This run uses the IHP SG13G2 PDK with a modified .lib file. The gates' delay, capacitance and power values were changed, so the results differ from those of the original IHP SG13G2. The other PDK files (.lef, .gds, wire RC) are unchanged.

## config.mk

```make
export PLATFORM = ihp-sg13g2
export DESIGN_NAME = load_store_unit
export DESIGN_NICKNAME = d
export VERILOG_FILES = /design/src/rtl/lsu_pkg.sv /design/src/rtl/lsu_align.sv /design/src/rtl/load_store_unit.sv
export SDC_FILE = /design/constraint.sdc
export NUM_CORES = 1
export LEC_CHECK = 0
export BUFFER_PORTS_ARGS = -buffer_cell sg13g2_buf_2
export CAP_MARGIN = 30
export CORE_UTILIZATION = 47
export CTS_CLUSTER_DIAMETER = 80
export DETAILED_ROUTE_END_ITERATION = 12
export LIB_FILES = /design/modified/sg13g2_stdcell_typ_1p20V_25C.lib
export PLACE_DENSITY = 0.81
export SLEW_MARGIN = 20
export SYNTH_ARGS = -nofsm -noshare
export SYNTH_HDL_FRONTEND = slang
export SYNTH_SLANG_ARGS = --single-unit
```

## constraint.sdc

```tcl
create_clock -name clk -period 1.18 [get_ports clk]
set_input_delay 0.118 -clock clk [delete_from_list [all_inputs] [get_ports clk]]
set_output_delay 0.118 -clock clk [all_outputs]
set_load 0.05 [all_outputs]
```

## src/rtl/lsu_pkg.sv

```systemverilog
// Shared encodings for the load/store unit: funct3 access codes, FSM states,
// and fault causes.
package lsu_pkg;

    localparam logic [2:0] F3_LB  = 3'b000;
    localparam logic [2:0] F3_LH  = 3'b001;
    localparam logic [2:0] F3_LW  = 3'b010;
    localparam logic [2:0] F3_LBU = 3'b100;
    localparam logic [2:0] F3_LHU = 3'b101;
    localparam logic [2:0] F3_SB  = 3'b000;
    localparam logic [2:0] F3_SH  = 3'b001;
    localparam logic [2:0] F3_SW  = 3'b010;

    typedef enum logic [1:0] {IDLE, ACCESS, DONE, FAULT} lsu_state_t;

    localparam logic [1:0] CAUSE_NONE     = 2'b00;
    localparam logic [1:0] CAUSE_MISALIGN = 2'b01;
    localparam logic [1:0] CAUSE_ILLEGAL  = 2'b10;
    localparam logic [1:0] CAUSE_TIMEOUT  = 2'b11;

endpackage

```

## src/rtl/lsu_align.sv

```systemverilog
// Combinational datapath: request legality, byte enables, store lane
// replication, and load byte/half extraction with sign/zero extension.
module lsu_align
    import lsu_pkg::*;
#(
    parameter int XLEN = 32
) (
    input  logic            store,
    input  logic [2:0]      funct3,
    input  logic [1:0]      off,
    input  logic [XLEN-1:0] wdata,
    output logic            illegal,
    output logic            misalign,
    output logic [3:0]      be,
    output logic [XLEN-1:0] wdata_lanes,
    input  logic [2:0]      ld_funct3,
    input  logic [1:0]      ld_off,
    input  logic [XLEN-1:0] rdata,
    output logic [XLEN-1:0] load_ext
);

    logic [XLEN-1:0] shifted;

    always_comb begin
        if (store)
            illegal = !(funct3 inside {F3_SB, F3_SH, F3_SW});
        else
            illegal = !(funct3 inside {F3_LB, F3_LH, F3_LW, F3_LBU, F3_LHU});

        // funct3[1:0] encodes size for both loads and stores
        case (funct3[1:0])
            2'b00: begin
                misalign    = 1'b0;
                be          = 4'b0001 << off;
                wdata_lanes = {(XLEN/8){wdata[7:0]}};
            end
            2'b01: begin
                misalign    = off[0];
                be          = 4'b0011 << off;
                wdata_lanes = {(XLEN/16){wdata[15:0]}};
            end
            default: begin
                misalign    = |off;
                be          = 4'b1111;
                wdata_lanes = wdata;
            end
        endcase
    end

    always_comb begin
        shifted = rdata >> {ld_off, 3'b000};
        case (ld_funct3)
            F3_LB:   load_ext = {{(XLEN-8){shifted[7]}}, shifted[7:0]};
            F3_LH:   load_ext = {{(XLEN-16){shifted[15]}}, shifted[15:0]};
            F3_LBU:  load_ext = {{(XLEN-8){1'b0}}, shifted[7:0]};
            F3_LHU:  load_ext = {{(XLEN-16){1'b0}}, shifted[15:0]};
            default: load_ext = rdata;
        endcase
    end

endmodule

```

## src/rtl/load_store_unit.sv

```systemverilog
// Memory-stage load/store unit: one req/ack data-memory transaction per
// request, pipeline stall while busy, fault reporting with a bounded wait.
module load_store_unit
    import lsu_pkg::*;
#(
    parameter int XLEN    = 32,
    parameter int TIMEOUT = 255
) (
    input  logic            clk,
    input  logic            rst_n,
    input  logic            ls_valid,
    input  logic            ls_store,
    input  logic [2:0]      ls_funct3,
    input  logic [XLEN-1:0] ls_addr,
    input  logic [XLEN-1:0] ls_wdata,
    output logic            stall,
    output logic            done,
    output logic [XLEN-1:0] load_data,
    output logic            fault,
    output logic [1:0]      fault_cause,
    output logic            mem_req,
    output logic            mem_we,
    output logic [XLEN-1:0] mem_addr,
    output logic [3:0]      mem_be,
    output logic [XLEN-1:0] mem_wdata,
    input  logic            mem_ack,
    input  logic [XLEN-1:0] mem_rdata
);

    localparam int            CW       = $clog2(TIMEOUT + 1);
    localparam logic [CW-1:0] CNT_LAST = CW'(TIMEOUT - 1);

    lsu_state_t      state;
    logic [CW-1:0]   cnt;
    logic [2:0]      f3_q;
    logic [1:0]      off_q;
    logic            illegal, misalign;
    logic [3:0]      be;
    logic [XLEN-1:0] wdata_lanes, load_ext;

    lsu_align #(.XLEN(XLEN)) u_align (
        .store       (ls_store),
        .funct3      (ls_funct3),
        .off         (ls_addr[1:0]),
        .wdata       (ls_wdata),
        .illegal     (illegal),
        .misalign    (misalign),
        .be          (be),
        .wdata_lanes (wdata_lanes),
        .ld_funct3   (f3_q),
        .ld_off      (off_q),
        .rdata       (mem_rdata),
        .load_ext    (load_ext)
    );

    // Gated by rst_n so the upstream freeze releases the instant reset hits.
    assign stall = rst_n & ((state == IDLE & ls_valid) | (state == ACCESS));

    always_ff @(posedge clk or negedge rst_n) begin
        if (!rst_n) begin
            state       <= IDLE;
            cnt         <= '0;
            f3_q        <= '0;
            off_q       <= '0;
            done        <= 1'b0;
            load_data   <= '0;
            fault       <= 1'b0;
            fault_cause <= CAUSE_NONE;
            mem_req     <= 1'b0;
            mem_we      <= 1'b0;
            mem_addr    <= '0;
            mem_be      <= '0;
            mem_wdata   <= '0;
        end else begin
            case (state)
                IDLE: if (ls_valid) begin
                    mem_addr  <= {ls_addr[XLEN-1:2], 2'b00};
                    mem_we    <= ls_store;
                    mem_be    <= be;
                    mem_wdata <= wdata_lanes;
                    f3_q      <= ls_funct3;
                    off_q     <= ls_addr[1:0];
                    if (illegal) begin
                        fault       <= 1'b1;
                        fault_cause <= CAUSE_ILLEGAL;
                        state       <= FAULT;
                    end else if (misalign) begin
                        fault       <= 1'b1;
                        fault_cause <= CAUSE_MISALIGN;
                        state       <= FAULT;
                    end else begin
                        mem_req <= 1'b1;
                        state   <= ACCESS;
                    end
                end
                ACCESS: begin
                    if (mem_ack) begin
                        mem_req   <= 1'b0;
                        done      <= 1'b1;
                        load_data <= load_ext;
                        cnt       <= '0;
                        state     <= DONE;
                    end else if (cnt == CNT_LAST) begin
                        mem_req     <= 1'b0;
                        fault       <= 1'b1;
                        fault_cause <= CAUSE_TIMEOUT;
                        cnt         <= '0;
                        state       <= FAULT;
                    end else begin
                        cnt <= cnt + 1'b1;
                    end
                end
                DONE: begin
                    done  <= 1'b0;
                    state <= IDLE;
                end
                FAULT: begin
                    fault       <= 1'b0;
                    fault_cause <= CAUSE_NONE;
                    state       <= IDLE;
                end
                default: state <= IDLE;
            endcase
        end
    end

endmodule

```

## ihp-sg13g2_excerpts/config.mk

```make
# Excerpt of ihp-sg13g2/config.mk
# The design's config.mk overrides what is set with ?=.
export DONT_USE_CELLS += \
sg13g2_lgcp_1 \
sg13g2_sighold \
sg13g2_slgcp_1 \
sg13g2_dfrbp_2
export IO_PLACER_V ?= Metal2
export IO_PLACER_H ?= Metal3
export MIN_ROUTING_LAYER    ?= Metal2
export MAX_ROUTING_LAYER    ?= Metal5
```

## ihp-sg13g2_excerpts/tech.lef

```lef
# Excerpt of ihp-sg13g2/lef/sg13g2_tech.lef
LAYER Metal1
  TYPE ROUTING ;
  DIRECTION HORIZONTAL ;
  PITCH 0.42 ;
  WIDTH 0.16 ;
END Metal1
LAYER Metal2
  TYPE ROUTING ;
  DIRECTION VERTICAL ;
  PITCH 0.48 ;
  WIDTH 0.20 ;
END Metal2
LAYER Metal3
  TYPE ROUTING ;
  DIRECTION HORIZONTAL ;
  PITCH 0.42 ;
  WIDTH 0.20 ;
END Metal3
LAYER Metal4
  TYPE ROUTING ;
  DIRECTION VERTICAL ;
  PITCH 0.48 ;
  WIDTH 0.20 ;
END Metal4
LAYER Metal5
  TYPE ROUTING ;
  DIRECTION HORIZONTAL ;
  PITCH 0.42 ;
  WIDTH 0.20 ;
END Metal5
# Excerpt of ihp-sg13g2/lef/sg13g2_stdcell.lef
SITE CoreSite
  CLASS CORE ;
  SIZE 0.48 BY 3.78 ;
END CoreSite
```

## ihp-sg13g2_excerpts/setRC.tcl

```tcl
# Excerpt of ihp-sg13g2/setRC.tcl
# Resistance in kohm and capacitance in pF, per um of wire. Final timing uses extracted values instead.
set_layer_rc -layer Metal2 -resistance 2.53519E-03 -capacitance 1.69121E-04
set_layer_rc -layer Metal3 -resistance 1.54329E-03 -capacitance 1.82832E-04
set_layer_rc -layer Metal4 -resistance 6.31424E-04 -capacitance 1.66454E-04
set_layer_rc -layer Metal5 -resistance 6.84051E-04 -capacitance 8.57431E-05
set_wire_rc -signal -resistance 2.07259E-03 -capacitance 1.73072E-04
set_wire_rc -clock -resistance 2.48603E-03 -capacitance 1.44812E-04
```

## ihp-sg13g2_excerpts/modified/cells.lib

```liberty
/* modified .lib (not the original values) */
/* Excerpt of the modified library that the flow read. It holds, for a selection of cell families,
   the type with the most total area after synthesis of the first run. It also covers part of the
   worst setup path after synthesis of the first run. Delay tables are given for some arcs of that
   path, cut to the rows and columns near its slews and loads. Of an arc's conditions, only those
   that set its delay on the path are kept. Further tables are examples, with their first few index
   points only. Other cells, attributes and tables are omitted. */
/* /design/modified/sg13g2_stdcell_typ_1p20V_25C.lib (modified) */
library (sg13g2_stdcell_typ_1p20V_25C) {
  delay_model : table_lookup;
  capacitive_load_unit (1,pf);
  leakage_power_unit : "1pW";
  time_unit : "1ns";
  voltage_unit : "1V";
  nom_voltage : 1.2;
  power_lut_template (POWER_7x7ds1) {
    variable_1 : input_transition_time;
    variable_2 : total_output_net_capacitance;
  }
  lu_table_template (TIMING_DELAY_7x7ds1) {
    variable_1 : input_net_transition;
    variable_2 : total_output_net_capacitance;
  }
  power_lut_template (passive_POWER_7x1ds1) {
    variable_1 : input_transition_time;
  }
  cell (sg13g2_a21oi_1) {
    area : 9.072;
    cell_leakage_power : 49.2251;
    pin (Y) {
      direction : "output";
      function : "!((A1*A2)+B1)";
      max_capacitance : 0.3;
      timing () {
        related_pin : "B1";
        timing_sense : negative_unate;
        timing_type : combinational;
        when : "(A1 * !A2)";
        cell_rise (TIMING_DELAY_7x7ds1) {
          index_1 ("0.0186, 0.0966");
          index_2 ("0.001, 0.0234");
          values ( \
            "0.0482345, 0.193891", \
            "0.0779069, 0.2323" \
          );
        }
      }
    }
    pin (A1) {
      direction : "input";
      capacitance : 0.00271253;
    }
    pin (A2) {
      direction : "input";
      capacitance : 0.00274454;
    }
    pin (B1) {
      direction : "input";
      capacitance : 0.00259046;
    }
  }
  cell (sg13g2_and2_1) {
    area : 9.072;
    cell_leakage_power : 60.5484;
    pin (X) {
      direction : "output";
      function : "(A*B)";
      max_capacitance : 0.3;
      timing () {
        related_pin : "A";
        timing_sense : positive_unate;
        timing_type : combinational;
        cell_rise (TIMING_DELAY_7x7ds1) {
          index_1 ("0.0186, 0.0966, 0.174");
          index_2 ("0.001, 0.0234, 0.039");
          values ( \
            "0.119335, 0.243148, 0.321813", \
            "0.177277, 0.302841, 0.38137", \
            "0.2153, 0.342351, 0.421286" \
          );
        }
      }
    }
    pin (A) {
      direction : "input";
      capacitance : 0.00272054;
    }
    pin (B) {
      direction : "input";
      capacitance : 0.00271365;
    }
  }
  cell (sg13g2_buf_8) {
    area : 23.5872;
    cell_leakage_power : 568.006;
    pin (X) {
      direction : "output";
      function : "A";
      max_capacitance : 2.4;
      timing () {
        related_pin : "A";
        timing_sense : positive_unate;
        timing_type : combinational;
        cell_rise (TIMING_DELAY_7x7ds1) {
          index_1 ("0.0186, 0.0966");
          index_2 ("0.001, 0.1872");
          values ( \
            "0.0597813, 0.137721", \
            "0.100236, 0.179434" \
          );
        }
      }
    }
    pin (A) {
      direction : "input";
      capacitance : 0.0107072;
    }
  }
  cell (sg13g2_dfrbpq_1) {
    area : 48.9888;
    cell_leakage_power : 387.992;
    pin (Q) {
      direction : "output";
      function : "IQ";
      max_capacitance : 0.3;
      timing () {
        related_pin : "CLK";
        timing_sense : non_unate;
        timing_type : rising_edge;
        cell_rise (TIMING_DELAY_7x7ds1) {
          index_1 ("0.0186, 0.0966, 0.174");
          index_2 ("0.001, 0.0234");
          values ( \
            "0.189138, 0.268083", \
            "0.234598, 0.314239", \
            "0.265658, 0.345152" \
          );
        }
      }
    }
    pin (CLK) {
      direction : "input";
      capacitance : 0.00329592;
      internal_power () {
        rise_power (passive_POWER_7x1ds1) {
          index_1 ("0.0186, 0.0966");
          values ( \
            "0.0127038, 0.0122596" \
          );
        }
      }
    }
    pin (D) {
      direction : "input";
      capacitance : 0.00168935;
    }
    pin (RESET_B) {
      direction : "input";
      capacitance : 0.00605313;
    }
    ff (IQ,IQN) {
      clear : "RESET_B'";
      clocked_on : "CLK";
      next_state : "D";
    }
  }
  cell (sg13g2_inv_1) {
    area : 5.4432;
    cell_leakage_power : 54.1828;
    pin (Y) {
      direction : "output";
      function : "!(A)";
      max_capacitance : 0.3;
      timing () {
        related_pin : "A";
        timing_sense : negative_unate;
        timing_type : combinational;
        cell_rise (TIMING_DELAY_7x7ds1) {
          index_1 ("0.0186, 0.0966");
          index_2 ("0.001, 0.0234, 0.039");
          values ( \
            "0.0203591, 0.0840479, 0.126856", \
            "0.0394351, 0.126105, 0.170619" \
          );
        }
      }
    }
    pin (A) {
      direction : "input";
      capacitance : 0.00332624;
    }
  }
  cell (sg13g2_mux2_1) {
    area : 18.144;
    cell_leakage_power : 192.144;
    pin (X) {
      direction : "output";
      function : "(!S*A0)+(S*A1)";
      max_capacitance : 0.3;
      internal_power () {
        related_pin : "S";
        rise_power (POWER_7x7ds1) {
          index_1 ("0.0186, 0.0966, 0.174");
          index_2 ("0.001, 0.0234");
          values ( \
            "0.0108921, 0.0113488", \
            "0.0107825, 0.0112161", \
            "0.0107451, 0.0110937" \
          );
        }
      }
    }
    pin (A0) {
      direction : "input";
      capacitance : 0.00239127;
    }
    pin (A1) {
      direction : "input";
      capacitance : 0.00248076;
    }
    pin (S) {
      direction : "input";
      capacitance : 0.00434327;
    }
  }
  cell (sg13g2_mux4_1) {
    area : 38.1024;
    pin (X) {
      direction : "output";
      function : "(A0*(!S0*!S1))+(A1*(S0*!S1))+(A2*(!S0*S1))+(A3*(S0*S1))";
      max_capacitance : 0.3;
      timing () {
        related_pin : "S0";
        timing_sense : negative_unate;
        timing_type : combinational;
        when : "(A2 * !A3 * S1)";
        cell_fall (TIMING_DELAY_7x7ds1) {
          index_1 ("0.0966, 0.174");
          index_2 ("0.001, 0.0234, 0.039");
          values ( \
            "0.246149, 0.330993, 0.373343", \
            "0.272669, 0.35742, 0.399311" \
          );
        }
      }
    }
    pin (A0) {
      direction : "input";
      capacitance : 0.00239286;
    }
    pin (A1) {
      direction : "input";
      capacitance : 0.00237338;
    }
    pin (A2) {
      direction : "input";
      capacitance : 0.0023917;
    }
    pin (A3) {
      direction : "input";
      capacitance : 0.00244482;
    }
    pin (S0) {
      direction : "input";
      capacitance : 0.00709395;
    }
    pin (S1) {
      direction : "input";
      capacitance : 0.00431552;
    }
  }
  cell (sg13g2_nand2_1) {
    area : 7.2576;
    cell_leakage_power : 54.4346;
    pin (Y) {
      direction : "output";
      function : "!(A*B)";
      max_capacitance : 0.3;
      internal_power () {
        related_pin : "B";
        rise_power (POWER_7x7ds1) {
          index_1 ("0.0186, 0.0966, 0.174");
          index_2 ("0.001, 0.0234");
          values ( \
            "0.00212915, 0.00229019", \
            "0.00196264, 0.0021416", \
            "0.00208962, 0.00207429" \
          );
        }
      }
    }
    pin (A) {
      direction : "input";
      capacitance : 0.00245304;
    }
    pin (B) {
      direction : "input";
      capacitance : 0.0025314;
    }
  }
  cell (sg13g2_nand3_1) {
    area : 9.072;
    pin (Y) {
      direction : "output";
      function : "!(A*B*C)";
      max_capacitance : 0.3;
      timing () {
        related_pin : "A";
        timing_sense : negative_unate;
        timing_type : combinational;
        cell_fall (TIMING_DELAY_7x7ds1) {
          index_1 ("0.0186, 0.0966");
          index_2 ("0.001, 0.0234");
          values ( \
            "0.0531548, 0.218094", \
            "0.0839989, 0.262668" \
          );
        }
      }
    }
    pin (A) {
      direction : "input";
      capacitance : 0.0024478;
    }
    pin (B) {
      direction : "input";
      capacitance : 0.00255807;
    }
    pin (C) {
      direction : "input";
      capacitance : 0.00253229;
    }
  }
  cell (sg13g2_nor2_1) {
    area : 7.2576;
    cell_leakage_power : 43.1202;
    pin (Y) {
      direction : "output";
      function : "!(A+B)";
      max_capacitance : 0.3;
    }
    pin (A) {
      direction : "input";
      capacitance : 0.00285824;
    }
    pin (B) {
      direction : "input";
      capacitance : 0.00274392;
    }
  }
  cell (sg13g2_nor2b_1) {
    area : 9.072;
    pin (Y) {
      direction : "output";
      function : "!(A+!B_N)";
      max_capacitance : 0.3;
      timing () {
        related_pin : "B_N";
        timing_sense : positive_unate;
        timing_type : combinational;
        cell_fall (TIMING_DELAY_7x7ds1) {
          index_1 ("0.0186, 0.0966");
          index_2 ("0.001, 0.0234");
          values ( \
            "0.0589287, 0.112919", \
            "0.0923238, 0.147495" \
          );
        }
      }
    }
    pin (A) {
      direction : "input";
      capacitance : 0.00274807;
    }
    pin (B_N) {
      direction : "input";
      capacitance : 0.00212997;
    }
  }
  cell (sg13g2_o21ai_1) {
    area : 9.072;
    cell_leakage_power : 72.1848;
    pin (Y) {
      direction : "output";
      function : "!((A1+A2)*B1)";
      max_capacitance : 0.3;
      timing () {
        related_pin : "A1";
        timing_sense : negative_unate;
        timing_type : combinational;
        cell_rise (TIMING_DELAY_7x7ds1) {
          index_1 ("0.0186, 0.0966");
          index_2 ("0.001, 0.0234");
          values ( \
            "0.0768677, 0.257171", \
            "0.109651, 0.294437" \
          );
        }
      }
    }
    pin (A1) {
      direction : "input";
      capacitance : 0.00333783;
    }
    pin (A2) {
      direction : "input";
      capacitance : 0.00330719;
    }
    pin (B1) {
      direction : "input";
      capacitance : 0.00317753;
    }
  }
  cell (sg13g2_or2_1) {
    area : 9.072;
    cell_leakage_power : 62.0433;
    pin (X) {
      direction : "output";
      function : "(A+B)";
      max_capacitance : 0.3;
    }
    pin (A) {
      direction : "input";
      capacitance : 0.00254281;
    }
    pin (B) {
      direction : "input";
      capacitance : 0.00236603;
    }
  }
  cell (sg13g2_or4_1) {
    area : 14.5152;
    pin (X) {
      direction : "output";
      function : "(A+B+C+D)";
      max_capacitance : 0.3;
      timing () {
        related_pin : "D";
        timing_sense : positive_unate;
        timing_type : combinational;
        cell_rise (TIMING_DELAY_7x7ds1) {
          index_1 ("0.0186, 0.0966, 0.174");
          index_2 ("0.001, 0.0234");
          values ( \
            "0.0637986, 0.137516", \
            "0.104945, 0.179691", \
            "0.130902, 0.207218" \
          );
        }
      }
    }
    pin (A) {
      direction : "input";
      capacitance : 0.00266549;
    }
    pin (B) {
      direction : "input";
      capacitance : 0.00257206;
    }
    pin (C) {
      direction : "input";
      capacitance : 0.00253832;
    }
    pin (D) {
      direction : "input";
      capacitance : 0.00245376;
    }
  }
  cell (sg13g2_tielo) {
    area : 7.2576;
    cell_leakage_power : 31.2379;
    pin (L_LO) {
      direction : "output";
      function : "0";
    }
  }
  cell (sg13g2_xnor2_1) {
    area : 14.5152;
    cell_leakage_power : 111.017;
    pin (Y) {
      direction : "output";
      function : "!(A^B)";
      max_capacitance : 0.3;
      timing () {
        related_pin : "A";
        timing_sense : non_unate;
        timing_type : combinational;
        cell_rise (TIMING_DELAY_7x7ds1) {
          index_1 ("0.0186, 0.0966, 0.174");
          index_2 ("0.001, 0.0234, 0.039");
          values ( \
            "0.0647314, 0.221834, 0.328853", \
            "0.097506, 0.260114, 0.367566", \
            "0.117866, 0.293177, 0.401557" \
          );
        }
      }
    }
    pin (A) {
      direction : "input";
      capacitance : 0.00545314;
    }
    pin (B) {
      direction : "input";
      capacitance : 0.00493566;
    }
  }
}
```

The following results are with the modified .lib, not the original.
# Use of the excerpt's cells after synthesis of the first run
[synth_cell_usage]
columns = ["lib_cell", "n", "area_um2"]
rows = [
  ["dfrbpq_1", 119, 5829.7],
  ["mux2_1", 54, 979.8],
  ["nand2_1", 74, 537.1],
  ["o21ai_1", 54, 489.9],
  ["a21oi_1", 48, 435.5],
  ["nand3_1", 40, 362.9],
  ["nor2_1", 31, 225.0],
  ["nor2b_1", 24, 217.7],
  ["buf_8", 8, 188.7],
  ["inv_1", 23, 125.2],
  ["xnor2_1", 4, 58.1],
  ["mux4_1", 1, 38.1],
  ["or2_1", 4, 36.3],
  ["or4_1", 1, 14.5],
  ["and2_1", 1, 9.1],
  ["tielo", 1, 7.3],
  ["other types (18)", 92, 966.2],
  ["all cells", 579, 10520.8],
]

# Worst setup path after synthesis of the first run, arc by arc
# Ideal clock, no wire load.
[synth_path_start]
path_type = "reg-to-reg"
launch_clk_at_ns = 0.0000
[synth_arcs]
columns = ["lib_cell", "pins", "edges", "in_slew_ns", "fanout", "output_load_pF", "arc_delay_ns", "t_out_ns"]
rows = [
  ["dfrbpq_1", "CLK to Q", "rise to rise", 0.0000, 4, 0.0216, 0.2509, 0.2509],
  ["mux4_1", "S0 to X", "rise to fall", 0.1166, 3, 0.0095, 0.2851, 0.5360],
  ["nor2b_1", "B_N to Y", "fall to fall", 0.0617, 2, 0.0052, 0.0875, 0.6236],
  ["a21oi_1", "B1 to Y", "fall to rise", 0.0345, 1, 0.0026, 0.0646, 0.6882],
  ["or4_1", "D to X", "rise to rise", 0.0556, 1, 0.0048, 0.0960, 0.7841],
  ["buf_4", "A to X", "rise to rise", 0.0380, 7, 0.0258, 0.1086, 0.8928],
  ["buf_8", "A to X", "rise to rise", 0.0463, 10, 0.0248, 0.0842, 0.9770],
  ["nand3_1", "A to Y", "rise to fall", 0.0290, 1, 0.0017, 0.0625, 1.0394],
]
[synth_capture]
arrival_time_ns = 1.0394
required_ns = 1.0227
slack_ns = -0.0168

The following results are with the modified .lib, not the original.
==> out/qor.yml, run 1 <==
cts_inserted_buffers: 49
timing.critical_path.fanout_max: 2
tritoncts_clock_tree: "built"
holdCritPathClass: "in -> reg"
synthesis.area_per_instance_um2: 18.17
grt_busiest_layer: "Metal2"
synthDominantCellAreaShare: 0.5541
critical_path_class: "reg -> out"
detail_route.first_pass.iterations: 4
timing.fmax_mhz: 707.0
critical_path.cell_chain: "nor2b_2, and2_2, buf_8, o21ai_1, inv_1, buf_8"
worst-path-buf-inv: 3
vias: 6353
filler_cell_count: 816
grt.metal3_usage: 0.1629
cp_data_required_time_ns: 1.06
rsz0062_at_grt: "yes"
yosys.cell_types.count: 34
drt_first_iter_violations: 528
synth.top_cells.by_count: "dfrbpq_1 (119), nand2_1 (74), mux2_1 (54), o21ai_1 (54), a21oi_1 (48)"
number_of_synthesized_register_bits: 119
routed-wl-metal4_mm: 2.741
timing.final.hold_violations: 0
boundaryPins: 211
max_cap_violations: 0
synth-seq-area-share: 0.5541
cts_sinks: 119
htreeDepth: 5
dr_wl_metal3_mm: 12.13
antennaDiodeCount: 0
fin_worst_skew_ns: 0.01092
final_area_um2: 16520
finalMaxSlewViolations: 0
synth_ff_type: "dfrbpq_1"
grt.metal2_usage: 0.3222
max_clock_buf_depth: 3
global_route.overflow_total: 0
grt_pass1_wl_mm: 45.43
yosysMostFrequentCell: "dfrbpq_1"
hpwl_detailed_mm: 20.26
vias_per_cell: 6.180
count_of_mapped_cells_out_of_synthesis: 579
num_tap_cells: 0
routedWlPerCell_um: 31.27
cp_data_arrival_time_ns: 1.30
number_of_warnings_printed_during_yosys_synthesis: 1
crit_path_launch_type: "register"
number_of_antenna_violations_at_the_first_check_in_global_routing: 0
finalWirelength_mm: 32.14
fp.dieArea_um2: 34080
power_density_nw_per_um2: 1802
timing.final.ws_setup_ns: -0.2344
grt_start_max_net_pins: 17
syn2layout_area_growth_pct: 57.03
peakVddDrop_v: 0.04000
die_height_um: 184.6
maxSlewHeadroom: 0.8884
clk_pin_slew_ns: 0.03
drv_fanout: 1
violations: "max-fanout violations, negative setup slack"
metal2Wirelength_mm: 17.26
outcome: "complete, but fails checks"
crit_top_cell: "buf_8"
grtUsagemetal4: 0.01264
clock_latency_ns: 0.43
die_w_um: 184.6
timing.critical_path.max_delay_family: "simple AND/OR/NAND/NOR gates"
total_leakage_power_nw: 349.1
tightestPinTransition_ns: 0.2799
core.rowCount: 39
synth.cell_area_um2: 10520
period_share: 1.199
cells_taking_the_most_area_after_synthesis: "dfrbpq_1 (55%), mux2_1 (9.3%), nand2_1 (5.1%)"
fin_crit_ns: 1.414
design.final.nets: 1124
critical_path.max_stage_delay_ns: 0.23
floorplan.initialDensity: 0.4781
cell_type_contributing_the_most_total_cell_area_after_synthesis: "dfrbpq_1"
io_buffers: 208
cts_root_buffer: "buf_8"
final_report_setup_violation_count: 68
gpl.final_weighted_congestion: 0.5304
post_dp_cell_area_um2: 12860
vias_in_the_first_global_route: 6105
endpoint_kind: "output port"
tot_gr_track_use: 0.1197
drive_above_1_share: 0.3463
design.core.area_um2: 22010
crit_slowest_cell: "and2_2"
route.antenna.remaining_nets: 0
remaining_drc_errors: 0
postLayoutCoreUtil: 0.7508
-- logic make-up after synthesis --
kind of cell | share of synthesized area
buf+inv | 0.05915
mux | 0.09675
flops | 0.5541
simple gates | 0.1552
compound gates | 0.1244
other cells | 0.0006898
xor+xnor | 0.009658
-- path summary, 6_finish.rpt --
check / start / to / slack [ns] / cells past startpoint
max in group asynchronous: rst_n / mem_addr[15]$_DFFE_PN0P_ / 0.64 / 3
min in group asynchronous: rst_n / mem_wdata[14]$_DFFE_PN0P_ / 0.11 / 2
worst min register to register: mem_wdata[22]$_DFFE_PN0P_ / mem_wdata[22]$_DFFE_PN0P_ / 0.35 / 2
worst max register to register: state[1]$_DFFE_PN0P_ / cnt[6]$_DFFE_PN0P_ / -0.22 / 7
worst min-delay path: mem_rdata[15] / load_data[15]$_DFFE_PN0P_ / 0.007 / 4
worst max-delay path: state[1]$_DFFE_PN0P_ / stall / -0.23 / 6
-- repair_timing --
action,4_1_cts,5_1_grt
endpoints found under the hold margin,92,0
hold buffers,93,0
pin swaps,17,27
setup buffers,16,12
resized for setup,27,47
setup endpoints to repair,68,97
-- stage by stage --
stage	power [mW]	hold WS, ns	cells	setup TNS (ns)	setup slack (ns)
after global routing	30.57	0.009235	1028	-9.061	-0.3186
after global placement	18.73	0.3284	849	-0.5296	-0.03068
after floorplan	15.63	0.2354	580	0	0.0003991
final	29.78	0.007449	1028	-5.088	-0.2344
after CTS	28.88	0.002831	1017	-5.518	-0.2525
after detailed placement	18.91	0.3294	849	-2.701	-0.1414
-- where the power goes --
| group | switching, mW | internal (mW) | total, mW |
|---|---|---|---|
| logic | 5.34 | 5.11 | 10.4 |
| registers | 0.773 | 9.20 | 9.97 |
| clock network | 1.88 | 7.47 | 9.36 |
| total | 7.99 | 21.8 | 29.8 |
-- layout by cell type, fill, tap and decap left out, types with 9 or more instances in the layout --
| cell type | Yosys | layout |
|---|---|---|
| nor2b_1 | 24 | 22 |
| buf_1 | 18 | 69 |
| dlygate4sd3_1 | 0 | 93 |
| nor2_1 | 31 | 23 |
| inv_1 | 23 | 32 |
| dfrbpq_1 | 119 | 112 |
| buf_16 | 0 | 16 |
| o21ai_1 | 54 | 54 |
| nor2_2 | 2 | 10 |
| nand3_1 | 40 | 40 |
| a22oi_1 | 23 | 23 |
| mux2_1 | 54 | 54 |
| buf_4 | 4 | 9 |
| buf_2 | 12 | 240 |
| buf_8 | 8 | 54 |
| nand2_1 | 74 | 71 |
| nand2b_1 | 9 | 9 |
| a21oi_1 | 48 | 42 |
-- area by class of cell --
cell class,count,area [µm²],share of cell area
tie cells,2,14.52,0.0008785
clock inverters,9,48.99,0.002965
inverters,24,136.1,0.008236
multi-input cells,393,4153,0.2514
clock buffers,50,1511,0.09148
repair buffers,431,4815,0.2915
flip-flops and latches,119,5842,0.3536
-- registers in the layout (all words and copies together), names as in the netlist --
| signal | flops |
|---|---|
| cnt | 8 |
| load_data | 32 |
| state | 2 |
| mem_wdata | 32 |
| mem_addr | 30 |
| off_q | 2 |
| mem_be | 4 |
| done | 1 |
| fault_cause | 2 |
| f3_q | 3 |
| fault | 1 |
| mem_req | 1 |
| mem_we | 1 |
-- layer usage --
| layer | vias up | part of all wire |
|---|---|---|
| Metal1 | 2985 | - |
| Metal5 | - | 0.00037 |
| Metal3 | 366 | 0.38 |
| Metal4 | 3 | 0.085 |
| Metal2 | 2999 | 0.54 |
-- worst min-delay path, stage by stage --
cell and delay (ns):
buf_2 0.08, nor2b_1 0.06, nor3_1 0.05, a21o_1 0.08
Power figures use the tool's default switching activity.
==> inputs of run 2 (changes only) <==
- CELL_PAD_IN_SITES_DETAIL_PLACEMENT: not set -> 1
- CELL_PAD_IN_SITES_GLOBAL_PLACEMENT: not set -> 1
- CORE_UTILIZATION: 47 -> 37
The following results are with the modified .lib, not the original.
==> run 2 against run 1 <==
  * The run still ends with max-fanout violations, negative setup slack unresolved
  * Routed wire length rose by 12%
  * Combinational power barely moved
  * Sequential cell count did not move
  * Clock skew rose by 0.0075 ns
  * Register-to-register slack improved by 0.03 ns
  * Largest power group unchanged
==> out/qor.yml, run 2 (same netlist as run 1, synthesis figures left out) <==
syn2layout_area_growth_pct: 58.87
tns_ns: -3.475  # +1.614 ns
hp-start: "ls_funct3[1]"
design.final.nets: 1130  # +0.53%
number_of_antenna_violations_at_the_first_check_in_global_routing: 0  # unchanged
regToRegStartpoint: "off_q[0]$_DFFE_PN0P_"
io_buffers: 208  # unchanged
boundaryPins: 211  # unchanged
holdCritPathClass: "in -> reg"
drt_first_iter_violations: 355  # -33%
cts_root_buffer: "buf_8"
design.core.area_um2: 27940  # +27%
outcome: "complete, but fails checks"
drive_above_1_share: 0.3482  # +0.001859
fp.dieArea_um2: 41470  # +22%
grt_pass1_wl_mm: 51.75  # +14%
finalMaxSlewViolations: 0  # unchanged
routedWlPerCell_um: 34.76  # +11%
max_clock_buf_depth: 3  # unchanged
tot_gr_track_use: 0.1123  # -0.007355
timing.final.hold_violations: 0  # unchanged
post_layout_nonfiller_instances: 1034  # +0.58%
maxSlewHeadroom: 0.8898  # +0.001444
period_share: 1.194  # -0.004181
critical_path_class: "reg -> out"
rsz0062_at_grt: "yes"
critical_path.max_stage_delay_ns: 0.23  # about the same
fin_crit_ns: 1.409  # -0.004934 ns
mostFrequentLayoutCells: "buf_2 (231), dfrbpq_1 (115), dlygate4sd3_1 (95), buf_1 (75), nand2_1 (70)"
num_tap_cells: 0  # unchanged
tritoncts_clock_tree: "built"
critPathLaunch: "state[1]$_DFFE_PN0P_"
grt_start_max_net_pins: 17  # unchanged
violations: "max-fanout violations, negative setup slack"
drv_fanout: 1  # unchanged
endpoint_kind: "output port"
route.antenna.remaining_nets: 0  # unchanged
floorplan.initialDensity: 0.3766  # -0.1016
clk_pin_slew_ns: 0.03  # about the same
cts_sinks: 119  # unchanged
largest_registers: "load_data x32, mem_wdata x32, mem_addr x30"
tightestPinTransition_ns: 0.2763  # -0.003620 ns
finalWirelength_mm: 35.94  # +12%
timing.final.ws_setup_ns: -0.2294  # +0.004934 ns
die_w_um: 203.6  # +10%
core.rowCount: 44  # +13%
die_height_um: 203.6  # +10%
cp_data_arrival_time_ns: 1.29  # about the same
fin_worst_skew_ns: 0.01844  # +0.007524 ns
crit_top_cell: "buf_8"
antennaDiodeCount: 0  # unchanged
power_density_nw_per_um2: 1803  # about the same
crit_slowest_cell: "and2_2"
max_cap_violations: 0  # unchanged
total_leakage_power_nw: 471.4  # +35%
timing.fmax_mhz: 709.5  # +0.35%
vias_in_the_first_global_route: 6511  # +6.7%
final_report_setup_violation_count: 59  # -13%
post-place-ws_ns: -0.1087  # +0.03268 ns
remaining_drc_errors: 0  # unchanged
clock_latency_ns: 0.45  # +0.02 ns
timing.critical_path.fanout_max: 2  # unchanged
critical_path.cell_chain: "nor2b_2, and2_2, buf_8, o21ai_1, inv_1, buf_8"
final_common_cell: "buf_2"
htreeDepth: 5  # unchanged
global_route.overflow_total: 0  # unchanged
gpl.final_weighted_congestion: 0.5419  # +2.2%
cp_data_required_time_ns: 1.06  # about the same
peakVddDrop_v: 0.04184  # +4.6%
placedCellCount: 854  # +0.59%
crit_path_launch_type: "register"
detail_route.first_pass.iterations: 5  # +1
cts_inserted_buffers: 49  # unchanged
power.total_mw: 30.15  # +1.2%
hpwl_detailed_mm: 22.41  # +11%
vias: 6330  # -0.36%
vias_per_cell: 6.122  # -0.94%
-- run 2: per-layer routing --
layer	wire length [µm]	global-route usage
Metal5	5	0
Metal4	2086	0.01138
Metal3	13280	0.1457
Metal2	20570	0.3130
-- run 2: final cells by class --
cell class	count	area, µm²
Tie cell	2	14.52
Inverter	24	136.1
Fill cell	1765	11230
Timing Repair Buffer	437	4966
Multi-Input combinational cell	393	4202
Clock buffer	50	1511
Sequential cell	119	5837
Clock inverter	9	48.99
-- run 2: where the power goes --
part,total [mW],internal (mW),switching (mW)
Sequential,9.98,9.19,0.790
Combinational,10.7,5.20,5.52
Clock,9.45,7.49,1.96
-- run 2: worst paths after layout --
| path | to | slack (ns) | depth (start not counted) |
|---|---|---|---|
| max | stall | -0.23 | 6 |
| min | mem_be[3]$_DFFE_PN0P_ | 0.02 | 3 |
| max reg2reg | load_data[9]$_DFFE_PN0P_ | -0.19 | 7 |
| min reg2reg | mem_wdata[14]$_DFFE_PN0P_ | 0.35 | 2 |
| max in group asynchronous | mem_wdata[17]$_DFFE_PN0P_ | 0.48 | 5 |
| min in group asynchronous | mem_req$_DFFE_PN0P_ | 0.09 | 2 |
-- run 2: timing repair --
item	4_1_cts	5_1_grt
cloned	0	0
endpoints found under the setup margin	64	117
pin swaps	26	45
setup buffers	24	10
hold buffers	95	0
gates resized for setup	40	34
endpoints found under the hold margin	95	0
-- run 2: worst max-delay path: cells and delay by family, from the launching register on --
kind | cells | cell delay, ns
compound gates | 1 | 0.06
buf+inv | 3 | 0.27
flops | 1 | 0.22
simple gates | 2 | 0.29
-- run 2: through the flow --
step	instance area, µm²	utilization	hold slack, ns
after detailed placement	13050	0.4672	0.3312
after global routing	16720	0.5982	0.01645
after global placement	13050	0.4669	0.3282
after floorplan	10530	-	0.2354
final	16720	0.5982	0.02225
after CTS	16530	0.5915	0.0001133
